[src/rtl/tl_pkg.sv]
// Shared TL-UL channel encodings for the single-beat responder.
package tl_pkg;

  typedef enum logic [2:0] {
    PutFullData    = 3'd0,
    PutPartialData = 3'd1,
    Get            = 3'd4
  } tl_a_op_e;

  typedef enum logic [2:0] {
    AccessAck     = 3'd0,
    AccessAckData = 3'd1
  } tl_d_op_e;

  localparam logic [1:0] SizeByte    = 2'd0;
  localparam logic [1:0] SizeHalf    = 2'd1;
  localparam logic [1:0] SizeWord    = 2'd2;
  localparam logic [1:0] SizeIllegal = 2'd3;

  localparam logic [3:0] MaskFull = 4'hF;
  localparam logic [3:0] MaskNone = 4'h0;

  function automatic logic is_put(input logic [2:0] op);
    return (op == PutFullData) || (op == PutPartialData);
  endfunction

  function automatic logic is_get(input logic [2:0] op);
    return op == Get;
  endfunction

endpackage

[src/rtl/tl_a_check.sv]
// Combinational legality check of a channel A request (opcode, alignment, mask).
module tl_a_check
  import tl_pkg::*;
(
  input  logic [2:0] opcode_i,
  input  logic [1:0] addr_lo_i,
  input  logic [1:0] size_i,
  input  logic [3:0] mask_i,
  output logic       err_o
);

  logic op_ok;
  logic put;
  logic misaligned;
  logic full_mask_bad;
  logic empty_put;

  always_comb begin
    op_ok         = is_put(opcode_i) || is_get(opcode_i);
    put           = is_put(opcode_i);
    misaligned    = 1'b0;
    full_mask_bad = 1'b0;
    empty_put     = 1'b0;

    case (size_i)
      SizeByte: misaligned = 1'b0;
      SizeHalf: misaligned = addr_lo_i[0];
      SizeWord: misaligned = (addr_lo_i != 2'b00);
      default:  misaligned = 1'b1;
    endcase

    // A full-word PutFullData must write every lane.
    if ((opcode_i == PutFullData) && (size_i == SizeWord) && (mask_i != MaskFull)) begin
      full_mask_bad = 1'b1;
    end
    if (put && (mask_i == MaskNone)) begin
      empty_put = 1'b1;
    end

    err_o = !op_ok || misaligned || full_mask_bad || empty_put;
  end

endmodule

[src/rtl/tl_ul_responder.sv]
// Single-outstanding TL-UL responder bridging channel A/D onto a simple SRAM-style port.
module tl_ul_responder
  import tl_pkg::*;
#(
  parameter int unsigned ADDR_W = 12,
  parameter int unsigned MEM_AW = ADDR_W - 2
) (
  input  logic              clk,
  input  logic              rst,

  input  logic              a_valid_i,
  output logic              a_ready_o,
  input  logic [2:0]        a_opcode_i,
  input  logic [ADDR_W-1:0] a_address_i,
  input  logic [1:0]        a_size_i,
  input  logic [3:0]        a_mask_i,
  input  logic [31:0]       a_data_i,

  output logic              d_valid_o,
  input  logic              d_ready_i,
  output logic [2:0]        d_opcode_o,
  output logic [1:0]        d_size_o,
  output logic              d_error_o,
  output logic [31:0]       d_data_o,

  output logic              mem_req_o,
  output logic              mem_we_o,
  output logic [MEM_AW-1:0] mem_addr_o,
  output logic [31:0]       mem_wdata_o,
  output logic [3:0]        mem_wstrb_o,
  input  logic [31:0]       mem_rdata_i
);

  typedef enum logic [1:0] {
    StIdle,
    StMem,
    StRdata,
    StResp
  } state_e;

  state_e            state_q;
  logic              a_ready_q;
  logic              get_q;
  logic [MEM_AW-1:0] addr_q;
  logic [31:0]       wdata_q;

  logic              d_valid_q;
  logic [2:0]        d_opcode_q;
  logic [1:0]        d_size_q;
  logic              d_error_q;
  logic [31:0]       d_data_q;

  logic              mem_req_q;
  logic              mem_we_q;
  logic [3:0]        mem_wstrb_q;

  logic              a_err;

  tl_a_check u_a_check (
    .opcode_i  (a_opcode_i),
    .addr_lo_i (a_address_i[1:0]),
    .size_i    (a_size_i),
    .mask_i    (a_mask_i),
    .err_o     (a_err)
  );

  // All outputs are registered and updated alongside the state so that each
  // output is a clean function of the current state.
  always_ff @(posedge clk or posedge rst) begin
    if (rst) begin
      state_q     <= StIdle;
      a_ready_q   <= 1'b1;
      get_q       <= 1'b0;
      addr_q      <= '0;
      wdata_q     <= '0;
      d_valid_q   <= 1'b0;
      d_opcode_q  <= AccessAck;
      d_size_q    <= SizeByte;
      d_error_q   <= 1'b0;
      d_data_q    <= '0;
      mem_req_q   <= 1'b0;
      mem_we_q    <= 1'b0;
      mem_wstrb_q <= MaskNone;
    end else begin
      case (state_q)
        StIdle: begin
          if (a_valid_i) begin
            a_ready_q  <= 1'b0;
            get_q      <= is_get(a_opcode_i);
            addr_q     <= a_address_i[ADDR_W-1:2];
            wdata_q    <= a_data_i;
            d_opcode_q <= is_get(a_opcode_i) ? AccessAckData : AccessAck;
            d_size_q   <= a_size_i;
            d_error_q  <= a_err;
            d_data_q   <= '0;
            if (a_err) begin
              state_q   <= StResp;
              d_valid_q <= 1'b1;
            end else begin
              state_q     <= StMem;
              mem_req_q   <= 1'b1;
              mem_we_q    <= is_put(a_opcode_i);
              mem_wstrb_q <= is_put(a_opcode_i) ? a_mask_i : MaskNone;
            end
          end
        end

        StMem: begin
          mem_req_q   <= 1'b0;
          mem_we_q    <= 1'b0;
          mem_wstrb_q <= MaskNone;
          if (get_q) begin
            state_q <= StRdata;
          end else begin
            state_q   <= StResp;
            d_valid_q <= 1'b1;
          end
        end

        StRdata: begin
          d_data_q  <= mem_rdata_i;
          d_valid_q <= 1'b1;
          state_q   <= StResp;
        end

        StResp: begin
          // The accept happens one cycle later, from IDLE, never on this edge.
          if (d_ready_i) begin
            d_valid_q <= 1'b0;
            a_ready_q <= 1'b1;
            state_q   <= StIdle;
          end
        end

        default: begin
          state_q     <= StIdle;
          a_ready_q   <= 1'b1;
          d_valid_q   <= 1'b0;
          mem_req_q   <= 1'b0;
          mem_we_q    <= 1'b0;
          mem_wstrb_q <= MaskNone;
        end
      endcase
    end
  end

  assign a_ready_o   = a_ready_q;
  assign d_valid_o   = d_valid_q;
  assign d_opcode_o  = d_opcode_q;
  assign d_size_o    = d_size_q;
  assign d_error_o   = d_error_q;
  assign d_data_o    = d_data_q;
  assign mem_req_o   = mem_req_q;
  assign mem_we_o    = mem_we_q;
  assign mem_addr_o  = addr_q;
  assign mem_wdata_o = wdata_q;
  assign mem_wstrb_o = mem_wstrb_q;

endmodule

[config.mk]
export PLATFORM = ihp-sg13g2
export DESIGN_NAME = tl_ul_responder
export DESIGN_NICKNAME = d
export VERILOG_FILES = /design/src/rtl/tl_pkg.sv /design/src/rtl/tl_a_check.sv /design/src/rtl/tl_ul_responder.sv
export SDC_FILE = /design/constraint.sdc
export NUM_CORES = 1
export LEC_CHECK = 0
export ABC_AREA = 1
export BUFFER_PORTS_ARGS = -buffer_cell sg13g2_buf_2
export CAP_MARGIN = 20
export CORE_UTILIZATION = 35
export CTS_CLUSTER_SIZE = 7
export DETAILED_ROUTE_END_ITERATION = 8
export PLACE_DENSITY = 0.7
export SLEW_MARGIN = 40
export SYNTH_ARGS = -nofsm -noshare
export SYNTH_HDL_FRONTEND = slang
export SYNTH_SLANG_ARGS = --single-unit
[constraint.sdc]
create_clock -name clk -period 2.45 [get_ports clk]
set_input_delay 0.1225 -clock clk [delete_from_list [all_inputs] [get_ports clk]]
set_output_delay 0.1225 -clock clk [all_outputs]
set_load 0.1 [all_outputs]
* Word level (Yosys, flattened, before mapping) *
Index checks and enable logic that the tools add are counted.

cells by class
  reduce and logical (&&, ||, !) cells = 23
  muxes and demuxes = 29
  eq/ne operators = 13

operators with widths
  operator                                       number
  case mux 32 bit (2 select lines)               1
  two-way mux 32 bit                             1
  two-way mux 1 bit                              14
  two-way mux 4 bit                              3
  != test 2 bit, second input constant           5
  case mux 2 bit (4 select lines)                1
  case mux 4 bit (2 select lines)                1
  nonzero test 2 bit                             4
  == test 2 bit, second input constant           3
  two-way mux 2 bit                              3
  case mux 1 bit (2 select lines)                3
  AND reduction 2 bit                            3
  AND reduction 3 bit                            2
  logical OR 1 bit                               5
  == test 2 x 1 -> 1 bit, second input constant  2
  zero test 2 bit                                2
  zero test 4 bit                                1
  != test 4 bit, second input constant           1
  case mux 1 bit (4 select lines)                1
  AND reduction 4 bit                            1
  == test 3 x 1 -> 1 bit, second input constant  1
  == test 3 bit, second input constant           1
  logical AND 1 bit                              3
  zero test 3 bit                                1
  2 further kinds                                2

storage, ports and cells
  logic and storage cells = 78
  input bits = 89
  bits in registers = 91
  output and inout bits = 88

* Longest topological paths before layout *
Gate-level depths: netlist of the first run.

  depth in word-level cells = 10
  mapped depth = 11
  depth with buffers taken out = 11

* Hierarchy *
From an unflattened synthesis of the first run, not the netlist that was laid out.

unflattened totals
  cells, all modules = 318
  area, all modules = 6542.7 µm²

modules (own cells, without submodules)
  module           seq. area each (µm²)  cells an instance  times used  area each (µm²)
  tl_ul_responder  4311.0                298                1           6372.2
  tl_a_check       0.0                   20                 1           170.6

* Worst setup path before layout of the first run *
No wires, ideal clock.

  kind = register to register
  start = register state_q[1]
  end = register d_data_q[0] (netlist: d_data_o[0])
  period minus slack after synthesis = 0.848 ns
  data arrival time = 0.717 ns
  cell stages (with the launch flop) = 9
  setup slack = 1.602 ns
  path buffers = 1
  setup time = 0.130 ns
  cells stage by stage = dfrbpq_1 nor2_2 nand2_1 inv_2 nor2_2 inv_4 buf_8 nand2_1 o21ai_1

between the ends
  longest elaborated chain between the ends = 3
  elaborated cells between the ends (all ways) = 6
  those cells by class = 2 x eq/ne; 1 x mux; 3 x reduce/logical

ends and longest elaborated chain
  item                                                                  RTL line                text
  from (decl)                                                           tl_ul_responder.sv:41   state_e state_q;
  from (signal assigned)                                                tl_ul_responder.sv:71   state_q <= StIdle;
  from (signal assigned)                                                tl_ul_responder.sv:97   state_q <= StResp;
  from (signal assigned)                                                tl_ul_responder.sv:100  state_q <= StMem;
  == test 2 bit / zero test 2 bit (equally long branches)               tl_ul_responder.sv:85   case (state_q)
  nonzero test 2 bit (no line) / != test 2 bit (equally long branches)  --
  AND reduction 2 bit (no line)                                         --
  to (signal assigned)                                                  tl_ul_responder.sv:121  d_data_q <= mem_rdata_i;
  to (decl)                                                             tl_ul_responder.sv:51   logic [31:0] d_data_q;

Parallel ways exist; a longest one is shown, timed or not.
A chain may end at the register's enable or synchronous reset.

* Worst setup path after layout of the first run *
  start = register state_q[1]
  end = register wdata_q[19] (netlist: mem_wdata_o[19])

between the ends
  longest elaborated chain between the ends = 2

ends and longest elaborated chain
  item                           RTL line               text
  zero test 2 bit                tl_ul_responder.sv:85
  AND reduction 2 bit (no line)  --
  to (signal assigned)           tl_ul_responder.sv:91  wdata_q <= a_data_i;
  to (decl)                      tl_ul_responder.sv:45  logic [31:0] wdata_q;

Every way passes these cells.

==> flow_summary.yaml, run 1 <==
clocking:
  cts_sinks: 88
  numCtsBuffers: 17
  postCtsHoldBufs: 77
  cts_setup_buffers: 0
  clock_path_buffers: 2
  cts_tree: "built"
  htree_levels: 4
  clkLatencyLatePin_ns: 0.33
  ctsRootBufferMaster: "buf_4"
  cts_resized: 0
  clk_pin_slew_ns: 0.04
power_and_ir_drop:
  switching_power_mw: 3.33
  switching_share_pct: 44.7
  power_leakage_nw: 634
  clockPowerShare_pct: 11.6
  ir_drop_v: 0.00671
  power_frac_seq_pct: 41.3
  combPwrFrac_pct: 47.1
  cellPowerDensity_nw_per_um2: 748
  internal_power_mw: 4.12
synthesis:
  ys_seq_area_share_pct: 64.7
  avgSynthCellArea_um2: 20.4
  netlist_area_um2: 6660
  synth_cell_type_count: 22
  syn_inst: 327
  ys_seq_elements: 88
  yosys_warnings: 1
sta:
  skew_ns: 0.00322
  hold_viol: 0
  drv_fanout: 1
  tightest_slew_ns: 0.233
  setup_viol: 0
  fin_tns_setup_ns: 0
  slew_headroom_pct: 90.7
  slew_viol_final: 0
  period_needed_ns: 1.27
  rsz0062_at_grt: "no"
  period_share_pct: 51.7
  fmax_mhz: 790
die:
  die_y_um: 173
  rows: 36
  taps: 0
  num_io_pins: 177
  dieArea_um2: 29900
  die_w_um: 173
  start_util_pct: 35.7
  core-area_um2: 18700
critical_path:
  end_kind: "register"
  r2r_setup_slack_ns: 1.18
  path_class: "reg -> reg"
  critPathMaxFanout: 8
  critPathLaunchType: "register"
  crit_arrival_ns: 1.48
  worstPathRequired_ns: 2.66
drt:
  wl_per_cell_um: 26.6
  drtIter0Drc: 151
  wl_mm: 16.5
  vias: 3179
  firstDrtPassIters: 4
  avgViaCountPerCell: 5.14
  drc: 0
  ant_nets: 0
place:
  dp_hpwl_mm: 12.4
  port_buffers: 174
  place.gp.congestion: 0.581
layout:
  syn_to_final_growth_pct: 49.7
  fillers: 995
  fin_util_pct: 53.4
  final_nets: 702
  drive_gt1_share_pct: 33.0
  final_cell_mix: "buf_2 (174), dfrbpq_1 (88), dlygate4sd3_1 (77), nand2_1 (60), inv_1 (55)"
  antenna_cells: 0
  layout_commonest_cell: "buf_2"
global_route:
  grt_remaining_overflow: 0
  grt_start_max_net_pins: 17
  track_usage_pct: 7.46
  antenna_found_initial: 0
  grt_pass1_wl_mm: 25.3
  grt_pass1_vias: 3433
flow_run:
  cap_violations: 0
status:
  violations: "max-fanout violations"
  status: "finished, violations left"
hold_path:
  min_path_type: "in -> reg"
cell families (layout without fill, tap and decap cells):
kind of cell    after synthesis  in the layout  synth area share (%)
compound gates               43             43                  5.94
buf+inv                      63            354                  6.84
flops                        88             88                  64.7
mux                          43             43                  11.7
other cells                   1              2                 0.109
simple gates                 89             89                  10.7
per-stage QoR:
step | power [mW] | area (µm²) | cells | worst slack (ns) | hold WS, ns
6_report | 7.46 | 9970 | 619 | 1.18 | 0.0435
5_1_grt | 7.73 | 9970 | 619 | 1.07 | 0.0184
4_1_cts | 7.50 | 9970 | 619 | 1.19 | 0.0295
3_5_place_dp | 6.54 | 8280 | 517 | 1.19 | 0.279
3_3_place_gp | 6.49 | 8280 | 517 | 1.26 | 0.278
2_1_floorplan | 5.83 | 6670 | 328 | 0.598 | 0.225
sequential cells by signal (all words and copies together), names as in the netlist:
register / flops
mem_addr_o: 10
a_ready_o: 1
mem_req_o: 1
mem_we_o: 1
d_valid_o: 1
d_data_o: 32
d_error_o: 1
d_opcode_o: 1
state_q: 2
mem_wstrb_o: 4
d_size_o: 2
mem_wdata_o: 32
cells in the mapped netlist, drive strengths merged:
library cell / count / area share (%)
a21oi: 5 / 0.76
buf: 14 / 2.7
dfrbpq: 88 / 65
inv: 49 / 4.1
mux2: 43 / 12
nand2: 66 / 7.5
nand2b: 1 / 0.14
nand3: 7 / 0.95
nor2: 9 / 1.1
nor2b: 4 / 0.54
nor3: 2 / 0.38
o21ai: 38 / 5.2
tielo: 1 / 0.11
worst max-delay path, stage by stage, from the launching register on:
cell and delay (ns):
dfrbpq_1 0.25, nor2_2 0.10, nand2_2 0.10, buf_1 0.22, buf_1 0.26, mux2_1 0.22
area by class of cell:
class	count	area, µm²	area share [%]
clock buffers	17	392	3.93
inverters	49	274	2.75
multi-input cells	175	1890	18.9
tie cells	2	14.5	0.146
flip-flops and latches	88	4310	43.2
repair buffers	280	3050	30.6
clock inverters	8	43.5	0.437
metal layers:
layer	global-route usage, %	part of all wire, %	routed length (µm)	vias to the layer above
Metal4	0.105	2.0	322	0
Metal2	19.9	58	9530	1437
Metal5	0	0	0	-
Metal1	-	-	-	1689
Metal3	10.9	40	6620	53
worst paths after layout:
check	start	end	cells after the start
worst max-delay path	state_q[1]	mem_wdata_o[19]	5
worst min-delay path	a_opcode_i[2]	d_opcode_o[0]	3
worst max register to register	state_q[1]	mem_wdata_o[19]	5
worst min register to register	mem_we_o	mem_we_o	2
max in group asynchronous	rst	d_data_o[14]	4
min in group asynchronous	rst	d_data_o[8]	2
power by group through the flow:
| stage | clock network [mW] | logic, mW | registers [mW] |
|---|---|---|---|
| floorplan | 0 | 0.682 | 5.15 |
| global placement | 0 | 3.40 | 3.09 |
| detailed placement | 0 | 3.44 | 3.10 |
| CTS | 0.888 | 3.52 | 3.09 |
| global route | 0.940 | 3.65 | 3.14 |
| finish | 0.862 | 3.51 | 3.08 |
Power figures use the tool's default switching activity.
==> run 2, diff against run 1 <==
Clock period 2.45 ns to 1.3 ns, I/O delays scaled along.
==> run 2 against run 1 <==
The flow still finishes with violations (max-fanout violations). Critical endpoint is now d_data_o[8]. Flip-flop and latch count unchanged. Highest routed layer unchanged. Final area up 1.9%. Setup slack worse by 0.95 ns. Largest power group unchanged. Cell count up 2.3%. Combinational power up 89%.
==> flow_summary.yaml, run 2 (synthesized netlist as in run 1, its figures left out) <==
critical_path:
  path_delay_family: "simple AND/OR/NAND/NOR gates"
  crit_arrival_ns: 1.28
  rr_worst_depth: 8
  reg2reg_from: "state_q[1]"
  r2r-end: "d_data_o[8]"
  cp_slowest_cell: "dfrbpq_1"
  crit_chain: "nor2_2, nand2_1, inv_2, nor2_2, inv_4, buf_1, nand2_1, o21ai_1"
  critPathLaunchType: "register"
  critPathMaxFanout: 8
  cp.depth: 8
  worstPathRequired_ns: 1.51
  path_class: "reg -> reg"
  r2r_setup_slack_ns: 0.23
  end_kind: "register"
  max_stage_delay_ns: 0.23
  crit_buf_inv: 3
layout:
  syn_to_final_growth_pct: 52.5
  final_cell_mix: "buf_2 (180), dfrbpq_1 (88), dlygate4sd3_1 (84), nand2_1 (60), inv_1 (54)"
  fin_util_pct: 54.4
  final_nets: 716
  layout_commonest_cell: "buf_2"
  antenna_cells: 0
  drive_gt1_share_pct: 33.6
sta:
  tightest_slew_ns: 0.238
  setup_viol: 0
  drv_fanout: 1
  fmax_mhz: 937
  slew_viol_final: 0
  period_needed_ns: 1.07
  skew_ns: 0.00225
  fin_tns_setup_ns: 0
  rsz0062_at_grt: "no"
  slew_headroom_pct: 90.5
  hold_viol: 0
  period_share_pct: 82.1
clocking:
  clk_pin_slew_ns: 0.04
  clkLatencyLatePin_ns: 0.34
  cts_tree: "built"
  numCtsBuffers: 17
  htree_levels: 4
  cts_setup_buffers: 0
  clock_path_buffers: 2
  cts_sinks: 88
  ctsRootBufferMaster: "buf_4"
drt:
  drtIter0Drc: 145
  wl_per_cell_um: 26.0
  wl_metal2_mm: 9.68
  drc: 0
  ant_nets: 0
  wl_mm: 16.5
  dr_wl_metal3_mm: 6.56
  avgViaCountPerCell: 5.06
  wl_metal4_um: 236
  firstDrtPassIters: 4
  vias: 3200
power_and_ir_drop:
  switching_power_mw: 6.26
  internal_power_mw: 7.82
  clockPowerShare_pct: 11.6
  power_frac_seq_pct: 41.2
  switching_share_pct: 44.5
  ir_drop_v: 0.00948
  combPwrFrac_pct: 47.2
  cellPowerDensity_nw_per_um2: 1390
  power_leakage_nw: 627
hold_path:
  min_path_type: "in -> reg"
  whs_endpoint: "mem_we_o"
  worstHoldStart: "a_opcode_i[1]"
  holdPathStages: 6
die:
  die_y_um: 173
  num_io_pins: 177
  taps: 0
  core-area_um2: 18700
  start_util_pct: 35.7
  dieArea_um2: 29900
  rows: 36
  die_w_um: 173
global_route:
  track_usage_pct: 7.46
  grt_pass1_wl_mm: 24.8
  grt_start_max_net_pins: 17
  grt_remaining_overflow: 0
  grt_pass1_vias: 3357
  antenna_found_initial: 0
flow_run:
  cap_violations: 0
status:
  violations: "max-fanout violations"
  status: "finished, violations left"
place:
  dp_hpwl_mm: 11.7
  port_buffers: 174
  place.gp.congestion: 0.559
## run 2: power by group through the flow
stage | clock network, mW | registers [mW] | logic (mW)
after floorplan | 0 | 9.70 | 1.29
after global placement | 0 | 5.82 | 6.44
after detailed placement | 0 | 5.82 | 6.51
after CTS | 1.68 | 5.80 | 6.66
after global routing | 1.79 | 5.90 | 6.89
final | 1.63 | 5.79 | 6.65
## run 2: routing by layer
| metal | part of all wire (%) | track usage (%) | up-vias |
|---|---|---|---|
| Metal5 | 0 | 0 | - |
| Metal4 | 1.4 | 0.120 | 0 |
| Metal3 | 40 | 10.6 | 44 |
| Metal2 | 59 | 20.2 | 1441 |
| Metal1 | - | - | 1715 |
## run 2: final cells by class
class / count / area [µm²]
fill: 965 / 8520
sequential: 88 / 4310
timing repair buffer: 294 / 3240
multi-input combinational: 175 / 1890
clock buffer: 17 / 392
inverter: 49 / 276
clock inverter: 8 / 43.5
tie: 2 / 14.5
## run 2: worst max path at each step
stage          startpoint     endpoint  slack, ns
3_3_place_gp   state_q[1]  d_data_o[6]       0.30
4_1_cts        state_q[1]  d_data_o[8]       0.22
2_1_floorplan         rst    a_ready_o       0.26
6_report       state_q[1]  d_data_o[8]       0.23
3_5_place_dp   state_q[1]  d_data_o[8]       0.23
5_1_grt        state_q[1]  d_data_o[9]       0.12
## run 2: worst register-to-register path, stage delays in order, from the launching register on
cell and delay, ns:
dfrbpq_1 0.23, nor2_2 0.14, nand2_1 0.10, inv_2 0.07, nor2_2 0.05, inv_4 0.05, buf_1 0.16, nand2_1 0.09
o21ai_1 0.05
## run 2: repair_timing
item	CTS	global route
hold buffers	84	0
gates resized for setup	0	0
endpoints found under the hold margin	86	0
## run 2: per-stage QoR
stage                     setup WS [ns]  cell area, µm²  hold slack, ns  power, mW  cells
after floorplan                   0.260            6670           0.168       11.0    328
after global placement            0.299            8350           0.240       12.3    524
after detailed placement          0.228            8350           0.244       12.3    524
after CTS                         0.215           10200          0.0698       14.1    633
after global routing              0.117           10200          0.0863       14.6    633
final                             0.232           10200          0.0885       14.1    633
==> run 3, diff against run 2 <==
Clock period 1.3 ns to 1.1 ns, I/O delays scaled along.
==> run 3 against run 2 <==
Power increased by 19%. Clock-buffer cell count unchanged. Critical path depth unchanged. Routed wire length increased by 2.2%. Final area increased by 0.96%. Via count increased by 2.0%. Global-route usage increased by 0.13 points. Setup slack got worse by 0.15 ns. Largest cell class unchanged. Non-clock buffer count increased by 8. Hold slack got worse by 0.079 ns. The run still ends with max-fanout violations unresolved. Largest power group unchanged. Cell count increased by 1.3%.
==> flow_summary.yaml, run 3 (synthesized netlist as in run 1, its figures left out) <==
status:
  status: "finished, violations left"
  violations: "max-fanout violations"
sta:
  slew_headroom_pct: 90.7
  rsz0062_at_grt: "yes"
  setup_viol: 0
  slew_viol_final: 0
  tightest_slew_ns: 0.233
  drv_fanout: 1
  fin_ws_ns: 0.0815
  hold_viol: 0
  period_share_pct: 92.6
  period_needed_ns: 1.02
  skew_ns: 0.0101
  fmax_mhz: 982
clocking:
  clk_pin_slew_ns: 0.04
  numCtsBuffers: 17
  ctsRootBufferMaster: "buf_4"
  cts_tree: "built"
  clock_path_buffers: 2
  cts_setup_buffers: 0
  htree_levels: 4
  clkLatencyLatePin_ns: 0.35
  cts_sinks: 88
die:
  dieArea_um2: 29900
  rows: 36
  core-area_um2: 18700
  start_util_pct: 35.7
  taps: 0
  die_w_um: 173
  num_io_pins: 177
  die_y_um: 173
drt:
  ant_nets: 0
  wl_per_cell_um: 26.3
  wl_metal4_um: 258
  drc: 0
  drtIter0Drc: 149
  vias: 3264
  dr_wl_metal3_mm: 6.67
  wl_metal2_mm: 9.90
  firstDrtPassIters: 4
  avgViaCountPerCell: 5.09
  wl_mm: 16.8
place:
  port_buffers: 174
  dp.cells: 532
  place.gp.congestion: 0.568
  dp_slack_ns: 0.0840
  dp_hpwl_mm: 11.9
  dpl_cell_area_um2: 8450
global_route:
  gr-max-usage-layer: "Metal2"
  grt_util_metal2_pct: 20.9
  grt.metal4_usage_pct: 0.165
  grt_start_max_net_pins: 17
  grt_pass1_wl_mm: 25.2
  antenna_found_initial: 0
  grtUsagemetal3_pct: 10.6
  track_usage_pct: 7.59
  grt_remaining_overflow: 0
  grt_pass1_vias: 3463
critical_path:
  r2r_setup_slack_ns: 0.08
  crit_buf_inv: 3
  crit_arrival_ns: 1.22
  reg2reg_from: "state_q[0]"
  worstPathRequired_ns: 1.30
  end_kind: "register"
  rr_worst_depth: 8
  r2r-end: "d_data_o[21]"
  critPathLaunchType: "register"
  cp_slowest_cell: "dfrbpq_1"
  path_delay_family: "simple AND/OR/NAND/NOR gates"
  critPathMaxFanout: 8
  path_class: "reg -> reg"
  crit_chain: "nor2_2, nand2_1, inv_2, nor2_2, inv_4, buf_2, nand2_1, o21ai_1"
  max_stage_delay_ns: 0.22
hold_path:
  min_path_type: "in -> async"
power_and_ir_drop:
  finalPower_mw: 16.7
  power_leakage_nw: 617
  cellPowerDensity_nw_per_um2: 1630
  ir_drop_v: 0.0133
layout:
  final_area_um2: 10300
  antenna_cells: 0
  final_nets: 724
  syn_to_final_growth_pct: 54.0
  layoutNonFillerInstCount: 641
  fillers: 987
  final_cell_mix: "buf_2 (184), dfrbpq_1 (88), dlygate4sd3_1 (84), nand2_1 (60), inv_1 (54)"
  drive_gt1_share_pct: 34.2
  layout_commonest_cell: "buf_2"
flow_run:
  cap_violations: 0
-- run 3: cell count changes in the layout (fill, tap and decap cells not counted) --
cell	change
buf_8	+2
buf_2	+4
buf_1	+2
-- run 3: per-layer routing --
metal | up-vias | part of all wire (%)
Metal5 | - | 0.071
Metal4 | 2 | 1.5
Metal3 | 33 | 40
Metal2 | 1495 | 59
Metal1 | 1734 | -
-- run 3: metrics by stage --
step / setup TNS [ns] / hold WS, ns / utilization, %
after floorplan: 0 / 0.158 / -
after global placement: 0 / 0.231 / 45.2
after detailed placement: 0 / 0.234 / 45.2
after CTS: 0 / 0.00808 / 54.9
after global routing: -0.0182 / 0.00322 / 54.9
final: 0 / 0.00962 / 54.9
-- run 3: worst max-delay path by stage --
stage,startpoint,endpoint,slack (ns),cells after the start
floorplan,rst,a_ready_o,0.07,1
global placement,state_q[0],d_data_o[0],0.14,8
detailed placement,state_q[0],d_data_o[6],0.08,8
CTS,state_q[0],d_data_o[6],0.06,8
global route,state_q[0],d_data_o[21],-0.02,8
finish,state_q[0],d_data_o[21],0.08,8
-- run 3: final cells by class --
| cell class | count | area, µm² | area share [%] |
|---|---|---|---|
| Multi-Input combinational cell | 175 | 1890 | 18.4 |
| Inverter | 49 | 276 | 2.69 |
| Clock buffer | 17 | 392 | 3.82 |
| Tie cell | 2 | 14.5 | 0.141 |
| Timing Repair Buffer | 302 | 3330 | 32.5 |
| Clock inverter | 8 | 43.5 | 0.424 |
| Sequential cell | 88 | 4310 | 42.0 |
-- run 3: power breakdown --
part / internal, mW / switching, mW / total, mW
Sequential: 6.34 / 0.508 / 6.85
Clock: 1.12 / 0.817 / 1.94
Combinational: 1.82 / 6.12 / 7.94
-- run 3: repair_timing --
action                                  CTS  global route
endpoints found under the hold margin    85             0
hold buffers                             84             0
endpoints found under the setup margin    0            12
gates resized for setup                   0             3
